$ cat src/rtl/ram_arb_pkg.sv
// Shared definitions for the RAM round-robin arbiter.
// Holds the FSM state encoding and the default block widths.
package ram_arb_pkg;

  localparam int unsigned DEF_NUM_REQ = 4;
  localparam int unsigned DEF_ADDR_W  = 8;
  localparam int unsigned DEF_DATA_W  = 32;

  typedef enum logic [1:0] {
    ST_IDLE   = 2'd0,
    ST_WR     = 2'd1,
    ST_RD_ISS = 2'd2,
    ST_RD_CAP = 2'd3
  } state_t;

endpackage

$ cat src/rtl/rr_picker.sv
// Combinational request picker for the RAM arbiter.
// Default: round-robin, search starts at ptr+1 and wraps modulo NUM_REQ.
// RAM_ARB_FIXED_PRIO_EN defined: lowest set index wins and ptr is ignored.
// Ports:
//   req     in  NUM_REQ  request vector
//   ptr     in  IDX_W    index of the last winner
//   any     out 1        at least one request is set
//   win     out NUM_REQ  one-hot winner (zero when no request)
//   win_idx out IDX_W    binary index of the winner
module rr_picker
  import ram_arb_pkg::*;
#(
  parameter int unsigned NUM_REQ = DEF_NUM_REQ,
  parameter int unsigned IDX_W   = 2
) (
  input  logic [NUM_REQ-1:0] req,
  input  logic [IDX_W-1:0]   ptr,
  output logic               any,
  output logic [NUM_REQ-1:0] win,
  output logic [IDX_W-1:0]   win_idx
);

  logic found;

`ifdef RAM_ARB_FIXED_PRIO_EN
  logic unused_ptr;
  assign unused_ptr = ^ptr;

  // Lowest index wins.
  always_comb begin
    found   = 1'b0;
    win_idx = '0;
    for (int i = 0; i < int'(NUM_REQ); i++) begin
      if (!found && req[i]) begin
        found   = 1'b1;
        win_idx = IDX_W'(i);
      end
    end
    any = found;
    win = found ? (NUM_REQ'(1) << win_idx) : '0;
  end
`else
  logic [IDX_W-1:0] cand;

  // First set bit after ptr, wrapping; ptr itself is checked last.
  always_comb begin
    found   = 1'b0;
    win_idx = '0;
    cand    = '0;
    for (int i = 1; i <= int'(NUM_REQ); i++) begin
      cand = IDX_W'((32'(ptr) + 32'(i)) % NUM_REQ);
      if (!found && req[cand]) begin
        found   = 1'b1;
        win_idx = cand;
      end
    end
    any = found;
    win = found ? (NUM_REQ'(1) << win_idx) : '0;
  end
`endif

endmodule

$ cat src/rtl/ram_rr_arbiter.sv
// Shares one dual-port RAM (separate write/read ports) between NUM_REQ
// requesters using a req/gnt handshake and round-robin arbitration.
// Build option: RAM_ARB_FIXED_PRIO_EN selects fixed priority (lowest wins).
// Ports:
//   clk_i, rst_i           clock, synchronous active-high reset
//   req_i/we_i             per-requester request level and write select
//   addr_i/wdata_i         packed per-requester address / write data
//   gnt_o                  one-hot 1-cycle grant
//   rvalid_o/rdata_o       one-hot 1-cycle read-valid and read data
//   ram_wr_*               RAM write port drive
//   ram_rd_en_o/addr_o     RAM read port drive
//   ram_rd_data_i          RAM read data, valid while ram_rd_en_o is high
module ram_rr_arbiter
  import ram_arb_pkg::*;
#(
  parameter int unsigned NUM_REQ = DEF_NUM_REQ,
  parameter int unsigned ADDR_W  = DEF_ADDR_W,
  parameter int unsigned DATA_W  = DEF_DATA_W
) (
  input  logic                      clk_i,
  input  logic                      rst_i,
  input  logic [NUM_REQ-1:0]        req_i,
  input  logic [NUM_REQ-1:0]        we_i,
  input  logic [NUM_REQ*ADDR_W-1:0] addr_i,
  input  logic [NUM_REQ*DATA_W-1:0] wdata_i,
  output logic [NUM_REQ-1:0]        gnt_o,
  output logic [NUM_REQ-1:0]        rvalid_o,
  output logic [DATA_W-1:0]         rdata_o,
  output logic                      ram_wr_en_o,
  output logic [ADDR_W-1:0]         ram_wr_addr_o,
  output logic [DATA_W-1:0]         ram_wr_data_o,
  output logic                      ram_rd_en_o,
  output logic [ADDR_W-1:0]         ram_rd_addr_o,
  input  logic [DATA_W-1:0]         ram_rd_data_i
);

  localparam int unsigned IDX_W = (NUM_REQ > 1) ? $clog2(NUM_REQ) : 1;

  state_t             state;
  logic [IDX_W-1:0]   ptr;
  logic [IDX_W-1:0]   cur_idx;
  logic [IDX_W-1:0]   win_idx;
  logic [NUM_REQ-1:0] win;
  logic               any;

  rr_picker #(
    .NUM_REQ (NUM_REQ),
    .IDX_W   (IDX_W)
  ) u_picker (
    .req     (req_i),
    .ptr     (ptr),
    .any     (any),
    .win     (win),
    .win_idx (win_idx)
  );

  // FSM, request latch and registered RAM/client outputs.
  // Pulses and enables default low each cycle; addresses, write data and
  // rdata_o hold until overwritten.
  always_ff @(posedge clk_i) begin
    if (rst_i) begin
      state         <= ST_IDLE;
      ptr           <= IDX_W'(NUM_REQ - 1);
      cur_idx       <= '0;
      gnt_o         <= '0;
      rvalid_o      <= '0;
      rdata_o       <= '0;
      ram_wr_en_o   <= 1'b0;
      ram_wr_addr_o <= '0;
      ram_wr_data_o <= '0;
      ram_rd_en_o   <= 1'b0;
      ram_rd_addr_o <= '0;
    end else begin
      gnt_o       <= '0;
      rvalid_o    <= '0;
      ram_wr_en_o <= 1'b0;
      ram_rd_en_o <= 1'b0;
      case (state)
        ST_IDLE: begin
          if (any) begin
            cur_idx <= win_idx;
            gnt_o   <= win;
`ifndef RAM_ARB_FIXED_PRIO_EN
            ptr     <= win_idx;
`endif
            if (we_i[win_idx]) begin
              ram_wr_en_o   <= 1'b1;
              ram_wr_addr_o <= addr_i[win_idx*ADDR_W +: ADDR_W];
              ram_wr_data_o <= wdata_i[win_idx*DATA_W +: DATA_W];
              state         <= ST_WR;
            end else begin
              ram_rd_en_o   <= 1'b1;
              ram_rd_addr_o <= addr_i[win_idx*ADDR_W +: ADDR_W];
              state         <= ST_RD_ISS;
            end
          end
        end
        ST_WR: begin
          state <= ST_IDLE;
        end
        ST_RD_ISS: begin
          // Keep rd_en high so the RAM output stays driven through capture.
          ram_rd_en_o <= 1'b1;
          state       <= ST_RD_CAP;
        end
        ST_RD_CAP: begin
          rdata_o  <= ram_rd_data_i;
          rvalid_o <= NUM_REQ'(1) << cur_idx;
          state    <= ST_IDLE;
        end
        default: begin
          state <= ST_IDLE;
        end
      endcase
    end
  end

endmodule

$ cat config.mk
export PLATFORM = asap7
export DESIGN_NAME = ram_rr_arbiter
export DESIGN_NICKNAME = d
export VERILOG_FILES = /design/src/rtl/ram_arb_pkg.sv /design/src/rtl/rr_picker.sv /design/src/rtl/ram_rr_arbiter.sv
export SDC_FILE = /design/constraint.sdc
export NUM_CORES = 1
export LEC_CHECK = 0
export BUFFER_PORTS_ARGS = -buffer_cell BUFx3_ASAP7_75t_R
export CAP_MARGIN = 20
export CORE_ASPECT_RATIO = 2
export CORE_UTILIZATION = 50
export CORNER = BC
export DETAILED_ROUTE_END_ITERATION = 8
export PLACE_DENSITY_LB_ADDON = 0.2
export SYNTH_ARGS = -nofsm -noshare
export SYNTH_HDL_FRONTEND = slang
export SYNTH_SLANG_ARGS = --single-unit
export TNS_END_PERCENT = 10
$ cat constraint.sdc
# times in ps, capacitances in fF
create_clock -name clk_i -period 310 [get_ports clk_i]
set_clock_uncertainty 15 [all_clocks]
set_input_delay 15.5 -clock clk_i [delete_from_list [all_inputs] [get_ports clk_i]]
set_output_delay 15.5 -clock clk_i [all_outputs]
set_load 5 [all_outputs]
* Word-level counts from Yosys, hierarchy flattened
Index checks and enable logic that the tools add are counted.
Word-level totals: logic and storage cells 70, output and inout port bits 90, register bits after elaboration 96, bits of input ports 202
Cells by class: order comparisons 5, reduce and logical (&&, ||, !) cells 13, muxes and demuxes 25, shift operators 4, equality and inequality tests 4, $add $sub $neg 4, bitwise logic cells 4
Operator list (count):
- $shiftx A128 B8 Y32 | 1
- $shiftx A32 B6 Y8 | 1
- $lt A2 B3 Y1 const B | 5
- $mux W1 | 12
- $mux W2 | 6
- $bmux W1 S2 | 5
- $shl A1 B2 Y4 const A | 2
- $pmux W2 S3 | 1
- $reduce_and A3 Y1 | 2
- $add A2 B1 Y2 const B | 2
- $add A2 B2 Y2 const B | 2
- $eq A2 B2 Y1 const B | 2
- $not A1 Y1 | 4
- $reduce_or A2 Y1 | 2
- $logic_and A1 B1 Y1 | 3
- $logic_not A1 Y1 | 3
- $reduce_or A3 Y1 | 1
- $eq A2 B1 Y1 const B | 1
- $logic_not A2 Y1 | 1
- $ne A2 B2 Y1 const B | 1
- $pmux W1 S2 | 1
- $reduce_and A2 Y1 | 1

* Depth between registers and ports, before layout
Gate-level depths: netlist of run 1.
depth after elaboration 18, gate-level depth with buffers 9, depth with buffers taken out 6

* By module
A second synthesis of run 1 with hierarchy kept.
Unflattened totals: cell total of the unflattened synthesis 781, area, all modules 89.332 sq um
By module, submodules not included:
- ram_rr_arbiter | area an instance 86.124 sq um, cells each 749, sequential area each 27.994 sq um, instances 1
- rr_picker | area an instance 3.208 sq um, cells each 32, sequential area each 0.000 sq um, instances 1

* Worst setup path after synthesis of run 1
No wires, ideal clock.
path type register -> register, start reg ptr[0], end reg ram_wr_addr_o[0], required time 279.8 ps, cell stages (with the launch flop) 9, clock period less this slack 252.5 ps, slack 57.5 ps, setup time 15.2 ps, arrival time 222.3 ps, buffers on the path 2, path through DFFHQNx1 -> AND2x2 -> OA31x2 -> BUFx6f -> OA211x2 -> AO21x2 -> AOI22x1 -> BUFx3 -> OA211x2
On the way: word-level cells in the longest chain between the ends 16, elaborated cells between the ends (all ways) 30, classes of those cells add/sub (4); shift (1); mux (18); reduce/logical (7)
Ends and longest elaborated chain:
- start, declared | line ram_rr_arbiter.sv:40 | logic [IDX_W-1:0] ptr;
- start signal, assigned | line ram_rr_arbiter.sv:63 | ptr <= IDX_W'(NUM_REQ - 1);
- start signal, assigned | line ram_rr_arbiter.sv:84 | ptr <= win_idx;
- branches (longest 16 deep; another with $add A2 B1 Y2)
- end signal, assigned | line ram_rr_arbiter.sv:88 | ram_wr_addr_o <= addr_i[win_idx*ADDR_W +: ADDR_W];
- end, declared | line ram_rr_arbiter.sv:30 | output logic [ADDR_W-1:0] ram_wr_addr_o,
Parallel ways; which one is timed is not known. The select of a mux whose other input is x is not followed. A chain may end at the register's enable or synchronous reset.

* Final worst setup path of run 1
start reg ptr[0], end reg ram_wr_data_o[28]
On the way: word-level cells in the longest chain between the ends 16, elaborated cells between the ends (all ways) 30, classes of those cells add/sub (4); shift (1); mux (18); reduce/logical (7)
Ends and longest elaborated chain:
- branches (longest 16 deep; another with $add A2 B1 Y2)
- end signal, assigned | line ram_rr_arbiter.sv:89 | ram_wr_data_o <= wdata_i[win_idx*DATA_W +: DATA_W];
- end, declared | line ram_rr_arbiter.sv:31 | output logic [DATA_W-1:0] ram_wr_data_o,
Parallel ways; which one is timed is not known. The select of a mux whose other input is x is not followed.

==> results_dict.tcl, run 1 <==
set metrics [dict create \
    wl_um 2786 \
    hold_viol 0 \
    hold_class "input pin to flop" \
    netlist_instances 695 \
    drt_iter0_drc 292 \
    crit_arrival_ps 345 \
    cts_tree "done" \
    die_x_um 11.48 \
    syn-num-nets 897 \
    root_buffer "BUFx4" \
    hp-start "addr_i[2]" \
    fin_cells 1351 \
    wl_per_cell_um 2.062 \
    area_growth_pct 52.68 \
    track_usage 0.1378 \
    ios 292 \
    power_density_mw_per_mm2 17710 \
    reg2reg_depth 9 \
    grt.overflow.total 0 \
    path_class "flop to flop" \
    cts.clk_slew.worst_paths_ps 22 \
    hpwl_um 1985 \
    crit_chain "AND2x2 > OA31x2 > BUFx6f > OA211x2 > AOI211x1 > AOI21x1 > BUFx2 > OA211x2 > BUFx2" \
    worst_pin_slew_ps 117.4 \
    netlist.area_leader.share 0.3117 \
    ys_warn_count 1 \
    place.gp.congestion 0.5625 \
    rsz0062_at_grt "no" \
    htree_levels 3 \
    r2r_end "ram_wr_data_o[28]" \
    viasPerCell 6.965 \
    num_vias 9410 \
    final_nets 1410 \
    whs_endpoint "ram_rd_addr_o[2]" \
    grt_pass1_vias 9091 \
    dp.cells 1059 \
    cap_violations 0 \
    row_count 69 \
    coreArea_sq_um 176.1 \
    post-route-min-period_ps 309.9 \
    fmax_mhz 3226 \
    post-route-period-util 0.9998 \
    grt_pass1_wl_um 4343 \
    worstPathRequired_ps 345 \
    die-area_sq_um 240.4 \
    r2r-start "ptr[0]" \
    timing.reg2reg.setup_slack_ps 0.06 \
    ys_seq_area_frac 0.3117 \
    clockBufferDepth 2 \
    synthDistinctLibCells 26 \
    crit_slowest_cell "OA211x2" \
    wl_m3_um 1495 \
    port_buffers 291 \
    cp_top_family "compound AO/OA/AOI/OAI gates" \
    status "finished, final reports clean" \
    clk_latency_ps 50 \
    p_leak_nw 81.29 \
    grt_start_max_net_pins 66 \
    dieHeight_um 20.95 \
    drc 0 \
    diodes 0 \
    worstHoldPathCells 5 \
    critPathMaxStageDelay_ps 54 \
    crit_path_max_fanout 65 \
    start_util 0.5101 \
    finalSetupTns_ps 0 \
    cp-start-kind "flop" \
    critical_path_buf_inv_count 3 \
    synth.avg_cell_area_sq_um 0.1292 \
    drv_slew 0 \
    numClockSinks 96 \
    drive_above_1_share 0.6447 \
    netlist_area_sq_um 89.81 \
    wl_m4_um 339 \
    ys_ff_latch 96 \
    peakVddDrop_mv 6.651 \
    top_layer "M5" \
    synth_top_cell_by_area "DFFHQNx1" \
    cp-end-kind "flop" \
    drt_first_pass_iters 6 \
    wl_m2_um 746 \
    drtAntennaViolNets 0 \
    setup_violations 0 \
    synth_area_leaders "DFFHQNx1 (31%), OA211x2 (21%), AOI21x1 (11%), AOI211x1 (8.4%), AO221x1 (8.0%)" \
    cts-buffers-inserted 9 \
    relSlewSlack 0.6330 \
]
## metrics by stage
stage	total power [mW]	setup WS [ps]	util	hold WS (ps)	cell area [sq um]
after global placement	1.913	25.74	0.6530	13.80	115.0
final	2.429	0.06464	0.7789	2.074	137.1
after global routing	2.498	0.9192	0.7789	0.7814	137.1
after floorplan	1.652	57.48	-	11.58	89.81
after detailed placement	1.930	20.94	0.6530	14.31	115.0
after CTS	2.370	10.25	0.7551	-15.60	132.9
## cells in the final DEF (no fill, tap or decap), drive strengths merged, types with 2 or more instances in the layout
cell type and n:
INV 104, AND3 8, AND5 3, NAND2 36, AOI22 2, AO211 2, OR4 2, OA211 163
OA21 3, DFFHQN 96, OAI21 2, AO221 49, AOI21 82, AOI211 43, AND2 5, AO21 5
OR2 2, BUF 601
## flip-flops by register name (all words and copies together), names as in the netlist
| name | count |
|---|---|
| cur_idx | 2 |
| gnt_o | 4 |
| ptr | 2 |
| ram_rd_addr_o | 8 |
| ram_rd_en_o | 1 |
| ram_wr_addr_o | 8 |
| ram_wr_data_o | 32 |
| ram_wr_en_o | 1 |
| rdata_o | 32 |
| rvalid_o | 4 |
| state | 2 |
## power breakdown
group / internal [mW] / total, mW / switching, mW
Sequential: 0.642 / 0.687 / 0.0446
Clock: 0.152 / 0.313 / 0.161
Combinational: 0.693 / 1.43 / 0.736
## worst min-delay path, cell delays in order
cell and delay, ps:
BUFx3 10, AOI211x1 11, AOI21x1 7, BUFx2 14, OA211x2 21
## cell usage after synthesis
master,count
AOI211x1,43
AO22x1,1
OA31x2,1
OAI21x1,2
INVx1,102
OA211x2,163
AO21x2,1
AND3x1,8
NAND2x1,36
AO211x2,2
AND5x1,3
OA21x2,3
AOI21x1,82
AOI22x1,2
BUFx6f,5
BUFx2,76
DFFHQNx1,96
AOI221x1,1
AND2x2,5
NOR2x1,1
AO221x1,49
OR3x1,1
AO21x1,4
BUFx3,4
OR4x1,2
OR2x2,2
## cells by family (layout without fill, tap and decap cells)
family	after synthesis	count (layout)	synth area share
flops	96	96	0.3117
simple gates	58	58	0.05779
buf+inv	187	705	0.1234
compound gates	354	354	0.5071
## timing repair
item                                    in CTS  in global routing
resized for setup                            0                  2
endpoints found under the setup margin       0                 15
setup buffers                                0                  0
endpoints found under the hold margin       90                 21
hold buffers                               219                 57
## per-layer routing
metal | track usage | vias up
M3 | 0.3101 | 796
M4 | 0.04567 | 187
M7 | 0 | -
M1 | - | 3615
M6 | 0 | 0
M5 | 0.06736 | 0
M2 | 0.2434 | 4812
## cell type report
type	instances	area [sq um]
clock buffer	14	1.808
clock inverter	2	0.2041
fill	850	38.93
inverter	102	4.461
multi-input combinational	412	50.75
sequential	96	28.01
tap	138	4.024
timing repair buffer	587	47.87
## worst max path at each step
| stage | endpoint | slack [ps] | startpoint | cells after the start |
|---|---|---|---|---|
| 4_1_cts | ram_wr_data_o[3] | 10 | ptr[1] | 9 |
| 2_1_floorplan | ram_wr_addr_o[0] | 57 | ptr[0] | 8 |
| 3_3_place_gp | ram_wr_data_o[4] | 26 | ptr[0] | 7 |
| 6_report | ram_wr_data_o[28] | 0.06 | ptr[0] | 9 |
| 5_1_grt | ram_wr_data_o[31] | 0.9 | ptr[0] | 9 |
| 3_5_place_dp | ram_wr_data_o[3] | 21 | ptr[0] | 7 |
Note: power is estimated with default switching activity, not from simulation.
==> run 2: changes to the inputs <==
- MAX_ROUTING_LAYER: default -> M5
==> run 2 against run 1 <==
  * Clock power shrank 11%
  * Final cell count shrank 0.44%
  * Combinational power is essentially flat
  * Sequential power is essentially flat
  * Critical path type unchanged
  * Largest power group unchanged
==> results_dict.tcl, run 2 (synthesis gave the netlist of run 1 again) <==
set metrics [dict create \
    status "finished, final reports clean" \
    post-route-period-util 0.9860 \
    relSlewSlack 0.5163 \
    crit_chain "AND2x2 > AO21x1 > AO221x2 > BUFx24 > AOI211x1 > AOI21x1 > BUFx2 > OA211x2 > BUFx2" \
    cts.clk_slew.worst_paths_ps 25 \
    seq_power_share 0.286 \
    fillers 852 \
    swShare 0.3958 \
    drv_slew 0 \
    place.gp.congestion 0.6289 \
    top_regs "ram_wr_data_o x32, rdata_o x32" \
    drt_iter0_drc 312 \
    setup_violations 0 \
    row_count 69 \
    path_class "flop to flop" \
    critPathMaxStageDelay_ps 53 \
    htree_levels 3 \
    grt_start_max_net_pins 85 \
    num_vias 9311 \
    diodes 0 \
    die_x_um 11.48 \
    die-area_sq_um 240.4 \
    drtAntennaViolNets 0 \
    wl_per_cell_um 2.110 \
    drc 0 \
    cp_common_cell "BUFx2" \
    worstPathRequired_ps 345 \
    ios 292 \
    finalSetupTns_ps 0 \
    p_clk_frac 0.117 \
    port_buffers 291 \
    hpwl_um 2009 \
    cp-end-kind "flop" \
    grt.overflow.total 0 \
    crit_arrival_ps 340 \
    grt_pass1_wl_um 4441 \
    post-route-util 0.7761 \
    root_buffer "BUFx4" \
    grt_pass1_vias 9099 \
    power_density_mw_per_mm2 17530 \
    cp_top_family "compound AO/OA/AOI/OAI gates" \
    critical_path_buf_inv_count 3 \
    clk_latency_ps 51 \
    peakVddDrop_mv 5.603 \
    hold_viol 0 \
    dieHeight_um 20.95 \
    rsz0062_at_grt "no" \
    cp-start-kind "flop" \
    p_int_mw 1.447 \
    cap_violations 0 \
    viasPerCell 6.923 \
    numClockSinks 96 \
    drive_above_1_share 0.6429 \
    wl_um 2838 \
    clockBufferDepth 2 \
    area_growth_pct 52.14 \
    comb_power_share 0.597 \
    final_common_cell "BUFx3" \
    cts-buffers-inserted 9 \
    crit_path_max_fanout 84 \
    wl_m3_um 1520 \
    p_sw_uw 948.4 \
    worst_pin_slew_ps 154.8 \
    wl_m4_um 283 \
    cts_tree "done" \
    track_usage 0.1831 \
    wl_m2_um 803 \
    final_cell_mix "BUFx3 (306), BUFx2 (270), OA211x2 (163)" \
    hold_ws_ps 0.7109 \
    crit_slowest_cell "DFFHQNx2" \
    p_leak_nw 80.65 \
    post-route-min-period_ps 305.6 \
    start_util 0.5101 \
    hold_class "input pin to flop" \
    coreArea_sq_um 176.1 \
    drt_first_pass_iters 4 \
    final_nets 1404 \
    fmax_mhz 3272 \
]
## run 2: changes by cell type in the layout (fill, tap and decap cells not counted), sizes merged
cell	previous run	this run
BUF	601	592
INV	104	106
CKINVDC	0	1
## run 2: metal layers
metal,vias to the layer above,GRT usage,part of all wire
M7,-,-,0
M6,0,-,0
M5,0,0.06736,0.081
M4,191,0.03926,0.10
M3,732,0.3177,0.54
M2,4785,0.2553,0.28
M1,3603,-,-
## run 2: final timing paths
path | slack [ps] | to | cells past startpoint | start
worst max register to register | 4 | ram_wr_data_o[1] | 9 | ptr[1]
worst min register to register | 32 | rvalid_o[0] | 1 | cur_idx[0]
worst min-delay path | 0.7 | gnt_o[0] | 4 | req_i[3]
worst max-delay path | 4 | ram_wr_data_o[1] | 9 | ptr[1]
## run 2: area by class of cell
class	count	area [sq um]	area share
clock buffer	11	1.268	0.009283
clock inverter	5	0.6561	0.004802
inverter	102	4.461	0.03265
multi-input combinational	412	50.75	0.3714
sequential	96	28.01	0.2050
tap	138	4.024	0.02945
timing repair buffer	581	47.47	0.3474
## run 2: power by group through the flow
stage | Combinational (mW) | Clock, mW | Sequential, mW
after floorplan | 0.952 | 0 | 0.700
after global placement | 1.21 | 0 | 0.704
after detailed placement | 1.23 | 0 | 0.706
after CTS | 1.38 | 0.279 | 0.686
after global routing | 1.48 | 0.292 | 0.691
final | 1.43 | 0.279 | 0.686
## run 2: repair_timing
| action | in CTS | in global routing |
|---|---|---|
| endpoints found under the setup margin | 0 | 5 |
| hold endpoints to repair | 89 | 22 |
| hold buffers | 219 | 52 |
| setup buffers | 0 | 1 |
| resized for setup | 0 | 1 |
## run 2: worst reg2reg max path: stages, from the launching register on
cell,delay [ps]
DFFHQNx2,53
AND2x2,21
AO21x1,19
AO221x2,30
BUFx24,25
AOI211x1,76
AOI21x1,11
BUFx2,19
OA211x2,21
BUFx2,14
## run 2: metrics by stage
| stage | power, mW | worst slack (ps) | std cells | instance area, sq um |
|---|---|---|---|---|
| after floorplan | 1.652 | 57.48 | 695 | 89.81 |
| after global placement | 1.916 | 37.13 | 1058 | 114.9 |
| after detailed placement | 1.935 | 31.84 | 1058 | 114.9 |
| after CTS | 2.340 | 16.69 | 1293 | 132.8 |
| after global routing | 2.468 | 1.454 | 1345 | 136.6 |
| final | 2.396 | 4.354 | 1345 | 136.6 |
==> run 3: changes to the inputs <==
- SETUP_SLACK_MARGIN: default -> 15.0
==> run 3 against run 2 <==
  * Critical path depth stayed put
  * Fmax is 2.5% higher
  * Sequential share of layout area hardly changed
  * Setup slack better by 7.4 ps
  * Combinational power hardly changed
  * Critical endpoint is now ram_wr_data_o[22]
==> results_dict.tcl, run 3 (synthesis gave the netlist of run 1 again) <==
set metrics [dict create \
    hold_ws_ps 0.4779 \
    p_leak_nw 81.07 \
    hold_class "input pin to flop" \
    final_common_cell "BUFx3" \
    ios 292 \
    critPathMaxStageDelay_ps 53 \
    drive_above_1_share 0.6434 \
    diodes 0 \
    timing.reg2reg.setup_slack_ps 12 \
    worstPathRequired_ps 338 \
    cp-start-kind "flop" \
    drt_iter0_drc 272 \
    grt_pass1_wl_um 4440 \
    crit_slowest_cell "DFFHQNx2" \
    htree_levels 3 \
    critical_path_buf_inv_count 4 \
    coreArea_sq_um 176.1 \
    fmax_mhz 3353 \
    place.gp.congestion 0.6289 \
    power_density_mw_per_mm2 17540 \
    die-area_sq_um 240.4 \
    drtAntennaViolNets 0 \
    r2r-start "ptr[1]" \
    drv_slew 0 \
    post-route-min-period_ps 298.2 \
    rsz0062_at_grt "yes" \
    path_class "flop to flop" \
    numClockSinks 96 \
    clk_latency_ps 51 \
    final_cell_mix "BUFx3 (307), BUFx2 (265), OA211x2 (163)" \
    wl_um 2875 \
    die_x_um 11.48 \
    seq_area_sq_um 28.02 \
    setup_violations 0 \
    cap_violations 0 \
    r2r_end "ram_wr_data_o[22]" \
    start_util 0.5101 \
    dp.cells 1058 \
    grt_start_max_net_pins 85 \
    cts-buffers-inserted 9 \
    status "finished, final reports clean" \
    cp_common_cell "BUFx2" \
    crit_arrival_ps 326 \
    relSlewSlack 0.6484 \
    fin_ws_ps 11.78 \
    hold_viol 0 \
    finalSetupTns_ps 0 \
    whs_endpoint "gnt_o[0]" \
    port_buffers 291 \
    cts_tree "done" \
    root_buffer "BUFx4" \
    clockBufferDepth 2 \
    wl_per_cell_um 2.139 \
    num_vias 9406 \
    dieHeight_um 20.95 \
    track_usage 0.1830 \
    cp-end-kind "flop" \
    post-route-util 0.7781 \
    drc 0 \
    dp_slack_ps 31.84 \
    worstHoldPathCells 4 \
    hp-start "req_i[3]" \
    area_growth_pct 52.52 \
    row_count 69 \
    fin_cells 1344 \
    hpwl_um 2009 \
    power_mw 2.403 \
    post-route-period-util 0.9620 \
    crit_chain "INVx1 > AND3x1 > OAI21x1 > BUFx6f > AOI211x1 > AOI21x1 > BUFx2 > OA211x2 > BUFx2" \
    placed_area_sq_um 114.9 \
    peakVddDrop_mv 5.681 \
    top_regs "ram_wr_data_o x32, rdata_o x32" \
    cts.clk_slew.worst_paths_ps 25 \
    worst_pin_slew_ps 112.5 \
    viasPerCell 6.999 \
    grt.overflow.total 0 \
    final_nets 1403 \
    crit_path_max_fanout 53 \
    drt_first_pass_iters 4 \
    grt_pass1_vias 9096 \
    fillers 839 \
    multiInputGateArea_sq_um 50.81 \
    design_area_sq_um 137.0 \
    reg2reg_depth 9 \
    cp_top_family "compound AO/OA/AOI/OAI gates" \
]
run 3: worst max path at each step:
stage / from / end / cells past startpoint / slack [ps]
after global routing: ptr[1] / ram_wr_data_o[18] / 9 / 9
after detailed placement: ptr[1] / ram_rd_addr_o[7] / 7 / 32
after CTS: ptr[1] / ram_wr_data_o[5] / 9 / 18
after global placement: ptr[0] / ram_wr_addr_o[5] / 8 / 37
after floorplan: ptr[0] / ram_wr_addr_o[0] / 8 / 57
final: ptr[1] / ram_wr_data_o[22] / 9 / 12
run 3: where the power goes:
part           switching (mW)  internal, mW  leakage (nW)
Clock                   0.169         0.111          1.34
Sequential             0.0434         0.642          15.6
Combinational           0.741         0.696          64.1
Total                   0.954          1.45          81.1
run 3: timing repair:
action | in CTS | in global routing
setup buffers | 0 | 3
endpoints found under the hold margin | 89 | 22
resized for setup | 0 | 6
hold buffers | 218 | 48
setup endpoints to repair | 0 | 27
run 3: worst min-delay path: cells and delay by family:
| kind | cells | cell delay (ps) |
|---|---|---|
| AND/OR/NAND/NOR | 1 | 15 |
| buffers and inverters | 1 | 12 |
| AO/OA/AOI/OAI | 2 | 34 |
run 3: area by class of cell:
| class | instances | area share |
|---|---|---|
| clock buffer | 11 | 0.009260 |
| clock inverter | 5 | 0.004790 |
| inverter | 102 | 0.03257 |
| multi-input combinational | 412 | 0.3709 |
| sequential | 96 | 0.2046 |
| tap | 138 | 0.02938 |
| timing repair buffer | 580 | 0.3485 |
run 3: routing by layer:
layer  part of all wire  up-vias  GRT usage  routed length, um
M7                    0        -          -                  0
M6                    0        0          -                  0
M5                0.079        0    0.06736                227
M4                0.099      184    0.03926                284
M3                 0.53      732     0.3177               1538
M2                 0.29     4889     0.2551                825
M1                    -     3601          -                  -
